$ cat config.mk
export PLATFORM = ihp-sg13g2
export DESIGN_NAME = ddr2_turnaround_monitor
export DESIGN_NICKNAME = d
export VERILOG_FILES = /design/src/rtl/ddr2_turnaround_pkg.sv /design/src/rtl/ddr2_turnaround_monitor_age_counter.sv /design/src/rtl/ddr2_turnaround_monitor.sv
export SDC_FILE = /design/constraint.sdc
export NUM_CORES = 1
export LEC_CHECK = 0
export ABC_AREA = 1
export BUFFER_PORTS_ARGS = -buffer_cell sg13g2_buf_2
export CORE_ASPECT_RATIO = 0.75
export CORE_UTILIZATION = 55
export DETAILED_ROUTE_END_ITERATION = 8
export PLACE_DENSITY = 0.77
export SLEW_MARGIN = 15
export SYNTH_ARGS = -nofsm -noshare
export SYNTH_HDL_FRONTEND = slang
export SYNTH_SLANG_ARGS = --single-unit
$ cat constraint.sdc
create_clock -name clk -period 3.3 [get_ports clk]
set_input_delay 0.825 -clock clk [delete_from_list [all_inputs] [get_ports clk]]
set_output_delay 0.825 -clock clk [all_outputs]
set_load 0.005 [all_outputs]
$ cat src/rtl/ddr2_turnaround_pkg.sv
// Shared definitions for the DDR2 turnaround monitor: violation bit indices,
// command decode and default timing minima (overridable via DDR2_TIMING_* macros).
package ddr2_turnaround_pkg;

    localparam int VIOL_WTR = 0;
    localparam int VIOL_RTW = 1;
    localparam int VIOL_WR  = 2;
    localparam int VIOL_RTP = 3;
    localparam int VIOL_MCS = 4;
    localparam int VIOL_W   = 5;

    typedef enum logic [1:0] {
        CMD_NONE  = 2'd0,
        CMD_READ  = 2'd1,
        CMD_WRITE = 2'd2,
        CMD_PRE   = 2'd3
    } cmd_e;

`ifndef DDR2_TIMING_TWTR_MIN
`define DDR2_TIMING_TWTR_MIN 2
`endif
`ifndef DDR2_TIMING_TRTW_MIN
`define DDR2_TIMING_TRTW_MIN 4
`endif
`ifndef DDR2_TIMING_TWR_MIN
`define DDR2_TIMING_TWR_MIN 4
`endif
`ifndef DDR2_TIMING_TRTP_MIN
`define DDR2_TIMING_TRTP_MIN 2
`endif

    localparam int DEF_TWTR_MIN = `DDR2_TIMING_TWTR_MIN;
    localparam int DEF_TRTW_MIN = `DDR2_TIMING_TRTW_MIN;
    localparam int DEF_TWR_MIN  = `DDR2_TIMING_TWR_MIN;
    localparam int DEF_TRTP_MIN = `DDR2_TIMING_TRTP_MIN;

    function automatic int max_of4(input int a, input int b, input int c, input int d);
        int m;
        m = a;
        if (b > m) m = b;
        if (c > m) m = c;
        if (d > m) m = d;
        return m;
    endfunction

    // Only READ, WRITE and PRE matter; every other encoding (incl. A10 variants) is ignored.
    function automatic cmd_e decode_cmd(input logic ras_n, input logic cas_n, input logic we_n);
        cmd_e c;
        case ({ras_n, cas_n, we_n})
            3'b101:  c = CMD_READ;
            3'b100:  c = CMD_WRITE;
            3'b010:  c = CMD_PRE;
            default: c = CMD_NONE;
        endcase
        return c;
    endfunction

endpackage

$ cat src/rtl/ddr2_turnaround_monitor_age_counter.sv
// Saturating command-age counter: age restarts at 1 on a hit and otherwise
// counts up, holding at its all-ones maximum.
module ddr2_age_counter #(
    parameter int CNT_W = 6
) (
    input  logic             clk,
    input  logic             reset,
    input  logic             hit,
    output logic             valid,
    output logic [CNT_W-1:0] age
);

    localparam logic [CNT_W-1:0] AGE_MAX = '1;

    logic             valid_q, valid_d;
    logic [CNT_W-1:0] age_q, age_d;

    always_comb begin
        valid_d = valid_q;
        age_d   = age_q;
        if (hit) begin
            valid_d = 1'b1;
            age_d   = CNT_W'(1);
        end else if (age_q != AGE_MAX) begin
            age_d = age_q + 1'b1;
        end
    end

    always_ff @(posedge clk) begin
        if (reset) begin
            valid_q <= 1'b0;
            age_q   <= '0;
        end else begin
            valid_q <= valid_d;
            age_q   <= age_d;
        end
    end

    assign valid = valid_q;
    assign age   = age_q;

endmodule

$ cat src/rtl/ddr2_turnaround_monitor.sv
// DDR2 pad-level tWTR/tRTW/tWR/tRTP and multi-chip-select monitor with error log.
// Define DDR2_TURNAROUND_FATAL_EN to print each violation and stop with $fatal.
module ddr2_turnaround_monitor
    import ddr2_turnaround_pkg::*;
#(
    parameter int NUM_RANKS = 1,
    parameter int NUM_BANKS = 4,
    parameter int TWTR_MIN  = DEF_TWTR_MIN,
    parameter int TRTW_MIN  = DEF_TRTW_MIN,
    parameter int TWR_MIN   = DEF_TWR_MIN,
    parameter int TRTP_MIN  = DEF_TRTP_MIN,
    parameter int CNT_W     = 6,
    parameter int ERRCNT_W  = 16,
    localparam int BA_W     = $clog2(NUM_BANKS),
    localparam int RANK_W   = (NUM_RANKS > 1) ? $clog2(NUM_RANKS) : 1
) (
    input  logic                 clk,
    input  logic                 reset,
    input  logic                 cke_pad,
    input  logic [NUM_RANKS-1:0] csbar_pad,
    input  logic                 rasbar_pad,
    input  logic                 casbar_pad,
    input  logic                 webar_pad,
    input  logic [BA_W-1:0]      ba_pad,
    input  logic                 clear_err,
    output logic [VIOL_W-1:0]    viol,
    output logic [RANK_W-1:0]    viol_rank,
    output logic [BA_W-1:0]      viol_bank,
    output logic [VIOL_W-1:0]    err_sticky,
    output logic [VIOL_W-1:0]    first_viol,
    output logic [RANK_W-1:0]    first_rank,
    output logic [BA_W-1:0]      first_bank,
    output logic [ERRCNT_W-1:0]  err_count
);

    localparam int NB_TOT  = NUM_RANKS * NUM_BANKS;
    localparam int MAX_MIN = max_of4(TWTR_MIN, TRTW_MIN, TWR_MIN, TRTP_MIN);

    // A saturated age must still be >= every minimum, or old history would look like a violation.
    if (((2 ** CNT_W) - 1) < MAX_MIN) begin : g_cnt_w_too_small
        $error("ddr2_turnaround_monitor: CNT_W too small for the largest timing minimum");
    end

    localparam logic [CNT_W-1:0] TWTR_C = CNT_W'(TWTR_MIN);
    localparam logic [CNT_W-1:0] TRTW_C = CNT_W'(TRTW_MIN);
    localparam logic [CNT_W-1:0] TWR_C  = CNT_W'(TWR_MIN);
    localparam logic [CNT_W-1:0] TRTP_C = CNT_W'(TRTP_MIN);

    // Command decode
    logic [RANK_W-1:0] sel_rank;
    int                sel_count;
    logic              multi_sel;
    cmd_e              cmd;

    always_comb begin
        sel_rank  = '0;
        sel_count = 0;
        for (int i = NUM_RANKS - 1; i >= 0; i--) begin
            if (!csbar_pad[i]) begin
                sel_rank  = RANK_W'(i);
                sel_count = sel_count + 1;
            end
        end
        multi_sel = cke_pad && (sel_count > 1);
        cmd       = (cke_pad && (sel_count == 1)) ? decode_cmd(rasbar_pad, casbar_pad, webar_pad)
                                                  : CMD_NONE;
    end

    // Age counters
    logic [NUM_RANKS-1:0]            wr_rank_valid, rd_rank_valid;
    logic [NUM_RANKS-1:0][CNT_W-1:0] wr_rank_age, rd_rank_age;
    logic [NB_TOT-1:0]               wr_bank_valid, rd_bank_valid;
    logic [NB_TOT-1:0][CNT_W-1:0]    wr_bank_age, rd_bank_age;
    logic                            rd_bus_valid;
    logic [CNT_W-1:0]                rd_bus_age;

    ddr2_age_counter #(.CNT_W(CNT_W)) u_rd_bus (
        .clk   (clk),
        .reset (reset),
        .hit   (cmd == CMD_READ),
        .valid (rd_bus_valid),
        .age   (rd_bus_age)
    );

    genvar gi, gj;
    generate
        for (gi = 0; gi < NUM_RANKS; gi++) begin : g_rank
            ddr2_age_counter #(.CNT_W(CNT_W)) u_wr_rank (
                .clk   (clk),
                .reset (reset),
                .hit   ((cmd == CMD_WRITE) && (sel_rank == RANK_W'(gi))),
                .valid (wr_rank_valid[gi]),
                .age   (wr_rank_age[gi])
            );
            ddr2_age_counter #(.CNT_W(CNT_W)) u_rd_rank (
                .clk   (clk),
                .reset (reset),
                .hit   ((cmd == CMD_READ) && (sel_rank == RANK_W'(gi))),
                .valid (rd_rank_valid[gi]),
                .age   (rd_rank_age[gi])
            );
            for (gj = 0; gj < NUM_BANKS; gj++) begin : g_bank
                ddr2_age_counter #(.CNT_W(CNT_W)) u_wr_bank (
                    .clk   (clk),
                    .reset (reset),
                    .hit   ((cmd == CMD_WRITE) && (sel_rank == RANK_W'(gi)) && (ba_pad == BA_W'(gj))),
                    .valid (wr_bank_valid[gi*NUM_BANKS+gj]),
                    .age   (wr_bank_age[gi*NUM_BANKS+gj])
                );
                ddr2_age_counter #(.CNT_W(CNT_W)) u_rd_bank (
                    .clk   (clk),
                    .reset (reset),
                    .hit   ((cmd == CMD_READ) && (sel_rank == RANK_W'(gi)) && (ba_pad == BA_W'(gj))),
                    .valid (rd_bank_valid[gi*NUM_BANKS+gj]),
                    .age   (rd_bank_age[gi*NUM_BANKS+gj])
                );
            end
        end
    endgenerate

    // Per-rank read history is kept for hierarchical inspection; no rule consumes it.
    logic rd_rank_unused;
    assign rd_rank_unused = ^{rd_rank_valid, rd_rank_age};

    // Select the counters addressed by the current command
    logic             cur_wr_rank_valid, cur_wr_bank_valid, cur_rd_bank_valid;
    logic [CNT_W-1:0] cur_wr_rank_age, cur_wr_bank_age, cur_rd_bank_age;

    always_comb begin
        cur_wr_rank_valid = 1'b0;
        cur_wr_rank_age   = '0;
        cur_wr_bank_valid = 1'b0;
        cur_wr_bank_age   = '0;
        cur_rd_bank_valid = 1'b0;
        cur_rd_bank_age   = '0;
        for (int r = 0; r < NUM_RANKS; r++) begin
            if (RANK_W'(r) == sel_rank) begin
                cur_wr_rank_valid = wr_rank_valid[r];
                cur_wr_rank_age   = wr_rank_age[r];
                for (int b = 0; b < NUM_BANKS; b++) begin
                    if (BA_W'(b) == ba_pad) begin
                        cur_wr_bank_valid = wr_bank_valid[r*NUM_BANKS+b];
                        cur_wr_bank_age   = wr_bank_age[r*NUM_BANKS+b];
                        cur_rd_bank_valid = rd_bank_valid[r*NUM_BANKS+b];
                        cur_rd_bank_age   = rd_bank_age[r*NUM_BANKS+b];
                    end
                end
            end
        end
    end

    logic [VIOL_W-1:0] viol_d;

    always_comb begin
        viol_d           = '0;
        viol_d[VIOL_MCS] = multi_sel;
        viol_d[VIOL_WTR] = (cmd == CMD_READ)  && cur_wr_rank_valid && (cur_wr_rank_age < TWTR_C);
        viol_d[VIOL_RTW] = (cmd == CMD_WRITE) && rd_bus_valid      && (rd_bus_age < TRTW_C);
        viol_d[VIOL_WR]  = (cmd == CMD_PRE)   && cur_wr_bank_valid && (cur_wr_bank_age < TWR_C);
        viol_d[VIOL_RTP] = (cmd == CMD_PRE)   && cur_rd_bank_valid && (cur_rd_bank_age < TRTP_C);
    end

    // Output pulse and error log
    logic [VIOL_W-1:0]   viol_q, sticky_q, sticky_d, first_viol_q, first_viol_d;
    logic [RANK_W-1:0]   viol_rank_q, viol_rank_d, first_rank_q, first_rank_d;
    logic [BA_W-1:0]     viol_bank_q, viol_bank_d, first_bank_q, first_bank_d;
    logic [ERRCNT_W-1:0] err_count_q, err_count_d;
    logic                any_viol;

    always_comb begin
        any_viol     = |viol_d;
        viol_rank_d  = any_viol ? sel_rank : '0;
        viol_bank_d  = any_viol ? ba_pad : '0;
        sticky_d     = sticky_q;
        err_count_d  = err_count_q;
        first_viol_d = first_viol_q;
        first_rank_d = first_rank_q;
        first_bank_d = first_bank_q;
        if (any_viol) begin
            // A violation in the same cycle as clear_err restarts the log with itself.
            if (clear_err || (sticky_q == '0)) begin
                first_viol_d = viol_d;
                first_rank_d = sel_rank;
                first_bank_d = ba_pad;
            end
            if (clear_err) begin
                sticky_d    = viol_d;
                err_count_d = ERRCNT_W'(1);
            end else begin
                sticky_d = sticky_q | viol_d;
                if (err_count_q != '1) err_count_d = err_count_q + 1'b1;
            end
        end else if (clear_err) begin
            sticky_d     = '0;
            err_count_d  = '0;
            first_viol_d = '0;
            first_rank_d = '0;
            first_bank_d = '0;
        end
    end

    always_ff @(posedge clk) begin
        if (reset) begin
            viol_q       <= '0;
            viol_rank_q  <= '0;
            viol_bank_q  <= '0;
            sticky_q     <= '0;
            err_count_q  <= '0;
            first_viol_q <= '0;
            first_rank_q <= '0;
            first_bank_q <= '0;
        end else begin
            viol_q       <= viol_d;
            viol_rank_q  <= viol_rank_d;
            viol_bank_q  <= viol_bank_d;
            sticky_q     <= sticky_d;
            err_count_q  <= err_count_d;
            first_viol_q <= first_viol_d;
            first_rank_q <= first_rank_d;
            first_bank_q <= first_bank_d;
        end
    end

    assign viol       = viol_q;
    assign viol_rank  = viol_rank_q;
    assign viol_bank  = viol_bank_q;
    assign err_sticky = sticky_q;
    assign err_count  = err_count_q;
    assign first_viol = first_viol_q;
    assign first_rank = first_rank_q;
    assign first_bank = first_bank_q;

`ifdef DDR2_TURNAROUND_FATAL_EN
    always @(posedge clk) begin
        if (!reset && any_viol) begin
            if (viol_d[VIOL_WTR])
                $display("[%0t] ERROR: tWTR rank %0d bank %0d interval %0d", $time, sel_rank, ba_pad, cur_wr_rank_age);
            if (viol_d[VIOL_RTW])
                $display("[%0t] ERROR: tRTW rank %0d bank %0d interval %0d", $time, sel_rank, ba_pad, rd_bus_age);
            if (viol_d[VIOL_WR])
                $display("[%0t] ERROR: tWR rank %0d bank %0d interval %0d", $time, sel_rank, ba_pad, cur_wr_bank_age);
            if (viol_d[VIOL_RTP])
                $display("[%0t] ERROR: tRTP rank %0d bank %0d interval %0d", $time, sel_rank, ba_pad, cur_rd_bank_age);
            if (viol_d[VIOL_MCS])
                $display("[%0t] ERROR: multi-CS rank %0d bank %0d interval 0", $time, sel_rank, ba_pad);
            $fatal(1, "ddr2_turnaround_monitor: timing violation");
        end
    end
`endif

endmodule

### Yosys cells after proc, flatten, opt, wreduce, memory -nomap -nowiden

Index checks and enable logic that the tools add are counted.

* bits in registers: 106
* word-level logic and storage cells: 181
* bits of input ports: 10
* output and inout port bits: 37

* order comparisons: 5
* bitwise gates (word level): 2
* equal/unequal tests: 25
* mux-type cells: 54
* reductions and logical operators: 47
* add/subtract/negate cells: 11

Operators with widths (number)
* two-way mux 16 bit: 4
* adder 6 x 1 -> 6 bit, second input constant: 10
* inequality test 6 bit, second input constant: 10
* two-way mux 6 bit: 8
* == test 32 x 2 -> 1 bit, second input constant: 1
* greater-than comparator 32 x 2 -> 1 bit, second input constant: 1
* two-way mux 1 bit: 32
* two-way mux 5 bit: 5
* nonzero test 2 bit: 12
* OR reduction 2 bit: 11
* logical AND 1 bit: 18
* adder 16 x 1 -> 16 bit, second input constant: 1
* inequality test 16 bit, second input constant: 1
* less-than comparator 6 x 2 -> 1 bit, second input constant: 2
* less-than comparator 6 x 3 -> 1 bit, second input constant: 2
* == test 2 bit, second input constant: 4
* two-way mux 2 bit: 4
* == test 3 bit, second input constant: 2
* case mux 2 bit (3 select lines): 1
* logical NOT 5 bit: 1
* bitwise OR 5 bit: 1
* OR reduction 5 bit: 1
* == test 2 x 1 -> 1 bit, second input constant: 2
* == test 2 bit, first input constant: 2
* other kinds (7): 8

### Logic depth before layout (Yosys ltp)

Gate-level depths: netlist (run 1).

* depth in word-level cells: 10
* mapped depth: 14
* mapped depth without buffers: 13

### Hierarchy

A second synthesis (run 1) with hierarchy kept.

* cells, all modules: 575
* area, all modules: 9184.4 um2

By module, submodules not included
* ddr2_age_counter: sequential area each 342.9 um2, instances 10, area an instance 580.6 um2, cells each 34
* ddr2_turnaround_monitor: sequential area each 1567.6 um2, instances 1, area an instance 3378.3 um2, cells each 235

### Worst setup path before layout (run 1)

Ideal clock, no wire load.

* path kind: input port to flip-flop
* start: input port ba_pad[0]
* end: register err_count_q[10] (netlist: err_count[10])
* buffers on the path: 2
* library setup time: 0.128 ns
* setup slack: 1.126 ns
* data arrival time: 2.047 ns
* data required time: 3.172 ns
* cell stages on the path: 12
* path through: buf_1 -> nor2_1 -> nand2_1 -> o21ai_1 -> nor3_1 -> nor4_1 -> nor2b_1 -> and2_1 -> nor2_1 -> buf_1 -> nand3_1 -> a21oi_2

* word-level cells in the longest chain between the ends: 10
* elaborated cells on any way between the ends: 30
* classes of those cells: 2 x order compare; 3 x eq/ne; 17 x mux; 8 x reduce/logical

RTL lines
* from (decl): line ddr2_turnaround_monitor.sv:24 `input logic [BA_W-1:0] ba_pad,`
* logical NOT 2 bit: line ddr2_turnaround_monitor.sv:141 `if (BA_W'(b) == ba_pad) begin`
* two-way mux 6 bit or two-way mux 1 bit (tied branches) (4 in a row): line ddr2_turnaround_monitor.sv:141
* less-than comparator 6 x 3 -> 1 bit, or another cell as far along: line ddr2_turnaround_monitor.sv:159 `viol_d[VIOL_WR] = (cmd == CMD_PRE) && cur_wr_bank_valid && (cur_wr_bank_age < TWR_C);`
* logical AND 1 bit, on equally long branches: line ddr2_turnaround_monitor.sv:159, ddr2_turnaround_monitor.sv:160
* OR reduction 5 bit (*): line ddr2_turnaround_monitor.sv:171 `any_viol = |viol_d;`
* nonzero test 2 bit (no line)
* AND reduction 2 bit (no line)
* to (signal assigned): line ddr2_turnaround_monitor.sv:217 `err_count_q <= err_count_d;`
* to (decl): line ddr2_turnaround_monitor.sv:167 `logic [ERRCNT_W-1:0] err_count_q, err_count_d;`

Every way passes the cells marked *; elsewhere a longest branch is shown, timed or not.
A chain may end at the register's enable or synchronous reset.

### Worst setup path in the final report (run 1)

* start: input port rasbar_pad
* end: register err_count_q[8] (netlist: err_count[8])

* word-level cells in the longest chain between the ends: 9
* elaborated cells on any way between the ends: 20
* classes of those cells: 6 x eq/ne; 3 x mux; 11 x reduce/logical

RTL lines
* from (decl): line ddr2_turnaround_monitor.sv:21 `input logic rasbar_pad,`
* == test 3 x 2 -> 1 bit or == test 3 bit (tied branches): line ddr2_turnaround_pkg.sv:49 `case ({ras_n, cas_n, we_n})`
* case mux 2 bit (3 select lines) (*): line ddr2_turnaround_pkg.sv:49
* two-way mux 2 bit (*): line ddr2_turnaround_monitor.sv:65 `cmd = (cke_pad && (sel_count == 1)) ? decode_cmd(rasbar_pad, casbar_pad, webar_pad)`
* == test 2 x 1 -> 1 bit, or another cell as far along: line ddr2_turnaround_monitor.sv:157 `viol_d[VIOL_WTR] = (cmd == CMD_READ) && cur_wr_rank_valid && (cur_wr_rank_age < TWTR_C);`
* logical AND 1 bit, on equally long branches (2 in a row)
* OR reduction 5 bit (*): line ddr2_turnaround_monitor.sv:171
* nonzero test 2 bit (no line)
* AND reduction 2 bit (no line)

Marked as above.

==> results of run 1 <==
registers in the layout (all words and copies together), names as in the netlist:
signal / count
g_rank.g_bank.u_rd_bank.valid: 4
err_sticky: 4
g_rank.g_bank.u_wr_bank.valid: 4
g_rank.g_bank.u_wr_bank.age: 24
u_rd_bus.valid: 1
viol_bank: 2
first_bank: 2
viol: 4
g_rank.u_wr_rank.valid: 1
g_rank.g_bank.u_rd_bank.age: 24
first_viol: 4
u_rd_bus.age: 6
g_rank.u_wr_rank.age: 6
err_count: 16
cells in the final DEF (no fill, tap or decap), types with 16 or more instances in the layout:
cell type  count
buf_16        16
o21ai_1       17
nand2_1       70
tiehi        102
dfrbpq_1     102
nand3_1       19
buf_2         41
inv_1         96
nor2_1        58
nor3_1        25
a21oi_1       79
xnor2_1       25
where the power goes:
part	internal (µW)	total [µW]	switching (µW)
Combinational	30.7	98.7	67.9
Clock	734	1090	359
Sequential	1710	1720	11.5
per-stage QoR:
stage	setup WS [ps]	total power, µW	hold WS (ps)	instances	util (%)
after floorplan	1130	1810	275	678	-
after global placement	839	1830	287	712	64.6
after detailed placement	698	1830	295	712	64.6
after CTS	989	2930	303	739	69.7
after global routing	801	3000	325	739	69.7
final	951	2910	299	739	69.7
layout make-up:
type	count	share of cell area, %
flip-flops and latches	102	46.0
multi-input cells	366	31.1
tie cells	107	7.14
clock buffers	17	6.89
inverters	86	4.31
repair buffers	51	4.09
clock inverters	10	0.501
logic make-up (layout without fill, tap and decap cells):
group                  Yosys count  after routing  synth area share, %
AO/OA/AOI/OAI                  107            107                 11.4
XOR/XNOR                        26             26                 4.19
AND/OR/NAND/NOR                233            233                 22.0
buffers and inverters          103            164                 6.75
flip-flops                     102            102                 55.5
other                            2            107                0.161
metal layers:
metal | part of all wire, % | vias up
Metal4 | 2.2 | 3
Metal5 | 0.089 | -
Metal2 | 54 | 1702
Metal1 | - | 2141
Metal3 | 44 | 78
worst paths after layout:
kind,start,endpoint,slack [ps],cells past startpoint
max reg2reg,err_count[2]$_SDFFE_PP0P_,err_count[2]$_SDFFE_PP0P_,1080,11
min,u_rd_bus.valid$_SDFFE_PP0P_,u_rd_bus.valid$_SDFFE_PP0P_,300,2
min reg2reg,u_rd_bus.valid$_SDFFE_PP0P_,u_rd_bus.valid$_SDFFE_PP0P_,300,2
max,rasbar_pad,err_count[8]$_SDFFE_PP0P_,950,12
tightest hold or removal path, stage by stage (launching register included):
cell and delay, ps:
dfrbpq_1 180, inv_1 30, a21oi_1 50
==> flow_metrics.py, run 1 <==
metrics = {
    "yosys": {
        "synth-main-ff-cell": "dfrbpq_1",
        "ys_ff_latch": 102,
        "yosysMostFrequentCell": "dfrbpq_1",
        "synth_commonest_cells": "dfrbpq_1, inv_1, a21oi_1, nand2_1, nor2_1",
        "synthCells": 573,
        "yosys.cell_types.count": 26,
        "syn-mean-instance-area_um2": 15.7,
        "synth_area_um2": 9000,
        "netlist_top_cells_area": "dfrbpq_1, a21oi_1, nand2_1",
        "yosys_warnings": 1,
        "synth.yosys.seq_area_share_pct": 55.5,
        "synth_top_area_cell": "dfrbpq_1",
        "synthDominantCellAreaShare_pct": 55.5,
    },
    "global_routing": {
        "grt_use_metal4_pct": 0,
        "grt-ovfl-total": 0,
        "grt_pass1_wl_um": 24400,
        "track_usage_pct": 7.81,
        "grt_pass1_vias": 4082,
        "antenna_found_initial": 0,
        "grt_use_metal3_pct": 12.2,
        "top_usage_layer": "Metal2",
        "grtUsagemetal2_pct": 19.8,
        "grt_max_degree": 17,
    },
    "clocking": {
        "htree_num_levels": 4,
        "clock_sinks": 102,
        "cts_buffer_depth": 2,
        "cts-buffers-inserted": 17,
        "cts_resized": 0,
        "clock_latency_ps": 300,
        "hold_buffers": 0,
        "clk_pin_slew_ps": 30,
        "cts.root.buffer_cell": "buf_8",
        "cts_setup_buffers": 0,
        "cts_tree": "built",
    },
    "detailed_routing": {
        "finalWirelength_um": 14600,
        "drc_errors": 0,
        "metal4_length_um": 317,
        "wl_metal3_um": 6420,
        "drtPass1Iterations": 4,
        "drt_iter0_markers": 191,
        "wl_metal2_um": 7890,
        "wl_per_cell_um": 19.8,
        "antenna_left": 0,
        "routed_via_density": 5.31,
        "vias": 3924,
    },
    "die": {
        "die_w_um": 183,
        "rows": 28,
        "core_um2": 15600,
        "die_h_um": 146,
        "die_area_um2": 26600,
        "num_tap_cells": 0,
        "top_level_ports": 47,
        "start_util_pct": 57.7,
    },
    "placement": {
        "hpwl_um": 11500,
        "dpl_cell_area_um2": 10100,
        "io_buffers": 41,
        "gp_congestion": 0.496,
    },
    "hold_path": {
        "hold_path_class": "register to register",
    },
    "worst_setup_path": {
        "critPathLaunchType": "input port",
        "crit_required_ps": 3470,
        "path_max_fanout": 8,
        "crit_buf_inv": 3,
        "path_cells": "buf_2 > nor2b_1 > nand4_1 > inv_1 > and2_1 > nor2_1 > nor2b_1 > and2_1 > nor2_1 > buf_1 > nand3b_1 > a21oi_2",
        "critPathArrivalTime_ps": 2520,
        "cp-end-kind": "register",
        "worstSetupPathType": "input port to register",
        "cp_slowest_cell": "nand4_1",
        "crit_family": "simple AND/OR/NAND/NOR gates",
        "critical-path-max-stage-delay_ps": 240,
    },
    "sta": {
        "fin_crit_ps": 2350,
        "worstMarginPinSlew_ps": 274,
        "drv_fanout": 1,
        "period_share_pct": 71.2,
        "finClkSkew_ps": 3.45,
        "setup_viol": 0,
        "tns_ps": 0,
        "grt_setup_unrepaired": "no",
        "clock.fmax_mhz": 426,
        "slew_violations": 0,
        "slew_headroom_pct": 89.1,
        "hold_violations": 0,
    },
    "flow_run": {
        "maxCapViolCount": 0,
    },
    "outcome": {
        "failed_checks": "max-fanout violations",
        "status": "finished with violations",
    },
    "cells_and_area": {
        "multi_input_area_um2": 3380,
        "diodes": 0,
        "fillers": 737,
        "nets": 741,
        "seqCellArea_um2": 5000,
        "final_cell_area_um2": 10900,
        "area_growth_syn_to_layout_pct": 20.8,
        "drive_above_1_share_pct": 11.2,
    },
    "power_and_ir_drop": {
        "power_density_nw_per_um2": 268,
        "ir_drop_uv": 15400,
        "power.leakage_uw": 0.354,
    },
}
Note: power is estimated with default switching activity, not from simulation.
==> inputs of run 2 (changes only) <==
clock period = 2.4 ns   (was 3.3 ns; I/O delays follow)
==> run 2 against run 1 <==
- the flow still finishes with violations (max-fanout violations)
- cell area increased by 0.33%
- critical path depth unchanged
- count of clock-buffer cells in the layout unchanged
- first-iteration DRC count increased by 29%
- sequential power increased by 38%
- critical path type is now register to register
- largest cell class unchanged
- largest power group unchanged
==> flow_metrics.py, run 2 (same netlist as run 1, synthesis figures left out) <==
metrics = {
    "power_and_ir_drop": {
        "ir_drop_uv": 3700,
        "power.leakage_uw": 0.354,
        "power_density_nw_per_um2": 367,
    },
    "die": {
        "start_util_pct": 57.7,
        "die_h_um": 146,
        "top_level_ports": 47,
        "die_w_um": 183,
        "die_area_um2": 26600,
        "num_tap_cells": 0,
        "core_um2": 15600,
        "rows": 28,
    },
    "global_routing": {
        "grt_pass1_wl_um": 24400,
        "antenna_found_initial": 0,
        "grt_max_degree": 17,
        "grt_pass1_vias": 4072,
        "track_usage_pct": 7.80,
        "grt-ovfl-total": 0,
    },
    "detailed_routing": {
        "routed_via_density": 5.24,
        "vias": 3893,
        "finalWirelength_um": 14400,
        "wl_per_cell_um": 19.4,
        "drtPass1Iterations": 4,
        "drc_errors": 0,
        "antenna_left": 0,
        "drt_iter0_markers": 246,
    },
    "hold_path": {
        "hold_path_class": "register to register",
    },
    "clocking": {
        "cts_setup_buffers": 0,
        "clock_sinks": 102,
        "clk_pin_slew_ps": 30,
        "cts.root.buffer_cell": "buf_8",
        "cts_buffer_depth": 2,
        "cts_tree": "built",
        "hold_buffers": 0,
        "htree_num_levels": 4,
        "clock_latency_ps": 300,
        "cts-buffers-inserted": 17,
        "cts_resized": 0,
    },
    "sta": {
        "slew_violations": 0,
        "tns_ps": 0,
        "clock.fmax_mhz": 469,
        "finClkSkew_ps": 7.16,
        "worstMarginPinSlew_ps": 293,
        "period_share_pct": 88.8,
        "slew_headroom_pct": 88.3,
        "setup_viol": 0,
        "grt_setup_unrepaired": "no",
        "fin_crit_ps": 2130,
        "layout_setup_ws_ps": 268,
        "drv_fanout": 1,
        "hold_violations": 0,
    },
    "worst_setup_path": {
        "crit_top_cell": "nor3_2",
        "cp-end-kind": "register",
        "worstSetupPathType": "register to register",
        "critical-path-max-stage-delay_ps": 260,
        "path_cells": "nand2_2 > nor3_2 > nand4_1 > buf_1 > nor3_2 > nand4_1 > nor3_2 > nand3_1 > nand2_2 > buf_4 > nand2_1 > a21oi_1",
        "crit_buf_inv": 2,
        "crit_family": "simple AND/OR/NAND/NOR gates",
        "crit_required_ps": 2570,
        "path_max_fanout": 8,
        "cp_slowest_cell": "nand4_1",
        "critPathLaunchType": "register",
        "critPathArrivalTime_ps": 2300,
    },
    "placement": {
        "hpwl_um": 11300,
        "place_ws_ps": 162,
        "io_buffers": 41,
        "gp_congestion": 0.507,
    },
    "outcome": {
        "status": "finished with violations",
        "failed_checks": "max-fanout violations",
    },
    "flow_run": {
        "maxCapViolCount": 0,
    },
    "cells_and_area": {
        "area_growth_syn_to_layout_pct": 21.2,
        "nets": 745,
        "drive_above_1_share_pct": 11.3,
        "mostFrequentLayoutCells": "dfrbpq_1, tiehi, inv_1",
        "diodes": 0,
    },
}
-- run 2: changes by cell type in the layout (fill, tap and decap cells not counted) --
| cell | previous run | this run |
|---|---|---|
| buf_1 | 10 | 13 |
| buf_4 | 0 | 1 |
-- run 2: power breakdown --
part | internal (µW) | switching (µW) | total [µW]
registers | 2350 | 16.1 | 2370
clock network | 1010 | 490 | 1500
logic | 43.0 | 91.6 | 135
-- run 2: worst reg2reg max path, stage delays in order, from the launching register on --
cell and delay, ps:
dfrbpq_1 240, nand2_2 120, nor3_2 170, nand4_1 130
buf_1 150, nor3_2 160, nand4_1 260, nor3_2 180
nand3_1 150, nand2_2 140, buf_4 170, nand2_1 80
a21oi_1 70
-- run 2: layout make-up --
cell class / count / area [µm²]
clock inverters: 10 / 54.4
clock buffers: 17 / 749
repair buffers: 55 / 481
fillers: 724 / 4690
multi-input cells: 366 / 3380
inverters: 86 / 468
tie cells: 107 / 777
flip-flops and latches: 102 / 5000
-- run 2: path summary, 6_finish.rpt --
kind / slack [ps] / cells after the start / to / start
worst max-delay path: 270 / 12 / err_count[2]$_SDFFE_PP0P_ / err_count[1]$_SDFFE_PP0P_
worst min-delay path: 300 / 2 / g_rank[0].g_bank[1].u_wr_bank.valid$_SDFFE_PP0P_ / g_rank[0].g_bank[1].u_wr_bank.valid$_SDFFE_PP0P_
worst max register to register: 270 / 12 / err_count[2]$_SDFFE_PP0P_ / err_count[1]$_SDFFE_PP0P_
worst min register to register: 300 / 2 / g_rank[0].g_bank[1].u_wr_bank.valid$_SDFFE_PP0P_ / g_rank[0].g_bank[1].u_wr_bank.valid$_SDFFE_PP0P_
-- run 2: metrics by stage --
step / hold slack [ps] / cells / area [µm²] / total power, µW / util, %
6_report: 302 / 743 / 10900 / 4000 / 69.9
5_1_grt: 326 / 743 / 10900 / 4120 / 69.9
4_1_cts: 302 / 743 / 10900 / 4030 / 69.9
3_5_place_dp: 294 / 716 / 10100 / 2520 / 64.8
3_3_place_gp: 286 / 716 / 10100 / 2510 / 64.8
2_1_floorplan: 275 / 678 / 9760 / 2490 / -
-- run 2: per-layer routing --
metal	vias to the layer above	GRT usage, %	wire length, µm
Metal1	2140	-	-
Metal2	1682	19.7	7830
Metal3	69	12.2	6280
Metal4	2	0.135	312
Metal5	-	0	1
==> inputs of run 3 (changes only) <==
HOLD_SLACK_MARGIN = 0.15   (was default)
SYNTH_HIERARCHICAL = 1   (was default)
==> run 3 against run 2 <==
- the run still ends with max-fanout violations unresolved
- cell area increased by 1.8%
- count of clock-buffer cells in the layout unchanged
- die area increased by 1.6%
- critical endpoint is now err_count[1]$_SDFFE_PP0P_
==> flow_metrics.py, run 3 <==
metrics = {
    "outcome": {
        "status": "finished with violations",
        "failed_checks": "max-fanout violations",
    },
    "sta": {
        "slew_violations": 0,
        "hold_violations": 0,
        "fin_crit_ps": 2000,
        "grt_setup_unrepaired": "no",
        "worstMarginPinSlew_ps": 285,
        "setup_viol": 0,
        "tns_ps": 0,
        "finClkSkew_ps": 2.88,
        "drv_fanout": 1,
        "clock.fmax_mhz": 500,
        "period_share_pct": 83.4,
        "slew_headroom_pct": 88.6,
    },
    "placement": {
        "io_buffers": 41,
        "gp_congestion": 0.465,
        "hpwl_um": 11600,
    },
    "yosys": {
        "synth_xor_area_share_pct": 3.48,
        "synth_compound_area_share_pct": 13.4,
        "yosys_warnings": 13,
        "yosysMostFrequentCell": "dfrbpq_1",
        "syn-mean-instance-area_um2": 16.0,
        "synth_comb_area_leader": "simple AND/OR/NAND/NOR gates",
        "synth-simple-area-share_pct": 21.5,
        "ys_ff_latch": 102,
        "synth.yosys.seq_area_share_pct": 54.4,
        "netlist_top_cells_area": "dfrbpq_1, a21oi_1, inv_1",
        "synth_area_um2": 9180,
        "yosys.cell_types.count": 27,
        "synthMuxAreaShare_pct": 0,
        "synth-main-ff-cell": "dfrbpq_1",
        "synthDominantCellAreaShare_pct": 54.4,
        "synth_top_area_cell": "dfrbpq_1",
        "synth_commonest_cells": "dfrbpq_1, inv_1, a21oi_1, nor2_1, o21ai_1",
        "synthCells": 575,
    },
    "die": {
        "die_w_um": 184,
        "top_level_ports": 47,
        "die_h_um": 147,
        "rows": 29,
        "num_tap_cells": 0,
        "die_area_um2": 27100,
        "core_um2": 16300,
        "start_util_pct": 56.3,
    },
    "cells_and_area": {
        "drive_above_1_share_pct": 13.9,
        "area_growth_syn_to_layout_pct": 20.9,
        "multi_input_area_um2": 3530,
        "nets": 749,
        "fillers": 786,
        "mostFrequentLayoutCells": "inv_1, dfrbpq_1, tiehi",
        "seqCellArea_um2": 5000,
        "diodes": 0,
    },
    "worst_setup_path": {
        "critPathArrivalTime_ps": 2160,
        "r2r-start": "err_count[2]$_SDFFE_PP0P_",
        "ff2ff_setup_slack_ps": 400,
        "path_max_fanout": 8,
        "critPathLaunchType": "register",
        "startpoint": "err_count[2]$_SDFFE_PP0P_",
        "cp-end-kind": "register",
        "worstSetupPathType": "register to register",
        "reg2reg_depth": 11,
        "crit_required_ps": 2560,
        "r2r_end": "err_count[1]$_SDFFE_PP0P_",
    },
    "clocking": {
        "clock_sinks": 102,
        "cts-buffers-inserted": 17,
        "cts.root.buffer_cell": "buf_8",
        "cts_setup_buffers": 0,
        "cts_buffer_depth": 2,
        "clk_pin_slew_ps": 30,
        "cts_resized": 0,
        "cts_tree": "built",
        "clock_latency_ps": 290,
        "hold_buffers": 0,
        "htree_num_levels": 4,
    },
    "global_routing": {
        "track_usage_pct": 7.82,
        "grt-ovfl-total": 0,
        "grt_pass1_vias": 4190,
        "grt_max_degree": 17,
        "antenna_found_initial": 0,
        "grt_pass1_wl_um": 24900,
    },
    "detailed_routing": {
        "vias": 4036,
        "wl_per_cell_um": 19.9,
        "drtPass1Iterations": 4,
        "drc_errors": 0,
        "antenna_left": 0,
        "finalWirelength_um": 14800,
        "drt_iter0_markers": 233,
        "routed_via_density": 5.40,
    },
    "power_and_ir_drop": {
        "internal_power_uw": 3410,
        "p_comb_share_pct": 3.5,
        "clkPwrFrac_pct": 37.3,
        "ir_drop_uv": 4360,
        "power.leakage_uw": 0.386,
        "p_switching_uw": 607,
        "total_power_uw": 4020,
        "p_sw_share_pct": 15.1,
        "power_density_nw_per_um2": 362,
        "p_seq_share_pct": 59.1,
    },
    "hold_path": {
        "hold_end": "g_rank[0].u_wr_rank/valid$_SDFFE_PP0P_",
        "hold_path_class": "register to register",
        "min_delay_path_depth": 2,
        "hp-start": "g_rank[0].u_wr_rank/valid$_SDFFE_PP0P_",
    },
    "flow_run": {
        "maxCapViolCount": 0,
    },
}
-- run 3: cell types whose count changed after synthesis, sizes merged, moves of 8 or more --
| cell | delta |
|---|---|
| tiehi | +10 |
| nor2b | +10 |
| nand4 | +8 |
| buf | -9 |
| nor3 | -13 |
| o21ai | +18 |
| nand2 | -37 |
-- run 3: worst max-delay path, cell delays in order (launching register included) --
cell and delay (ps):
dfrbpq_1 230, inv_1 80, nor3_2 190, nand4_1 220, nor3_2 130, nand4_1 200
nor3_2 180, nand4_1 180, nand2_2 160, buf_4 160, nand2_1 70, a21oi_1 80
-- run 3: logic make-up after synthesis --
group,after synthesis
AO/OA/AOI/OAI,127
XOR/XNOR,22
other,12
AND/OR/NAND/NOR,212
buffers and inverters,100
flip-flops,102
-- run 3: layer usage --
layer / global-route usage (%) / vias to the layer above / wire (µm)
Metal1: - / 2184 / -
Metal5: 0 / - / 0
Metal2: 19.1 / 1798 / 7950
Metal4: 0.0332 / 0 / 220
Metal3: 12.8 / 54 / 6670
-- run 3: area by class of cell --
cell class / instances / area share [%]
clock inverter: 10 / 0.490
tie: 107 / 6.99
inverter: 92 / 4.51
clock buffer: 17 / 6.75
sequential: 102 / 45.0
multi-input combinational: 361 / 31.7
timing repair buffer: 58 / 4.53
-- run 3: worst max-delay path by stage --
stage	endpoint	cells after the start
3_3_place_gp	err_count[9]$_SDFFE_PP0P_	13
3_5_place_dp	err_count[8]$_SDFFE_PP0P_	13
4_1_cts	err_count[1]$_SDFFE_PP0P_	11
6_report	err_count[1]$_SDFFE_PP0P_	11
5_1_grt	err_count[1]$_SDFFE_PP0P_	11
2_1_floorplan	err_count[5]$_SDFFE_PP0P_	11
-- run 3: through the flow --
step | setup slack (ps) | utilization [%] | cells | hold slack, ps | cell area [µm²]
floorplan | 464 | - | 670 | 263 | 9870
finish | 399 | 68.1 | 747 | 294 | 11100
CTS | 400 | 68.1 | 747 | 297 | 11100
global route | 186 | 68.1 | 747 | 317 | 11100
detailed placement | 254 | 63.2 | 720 | 288 | 10300
global placement | 292 | 63.2 | 720 | 280 | 10300
-- run 3: power groups by stage --
stage	Combinational (µW)	Clock (µW)	Sequential, µW
detailed placement	138	0	2400
finish	143	1500	2380
CTS	139	1530	2380
global placement	133	0	2400
floorplan	104	0	2390
global route	163	1600	2380
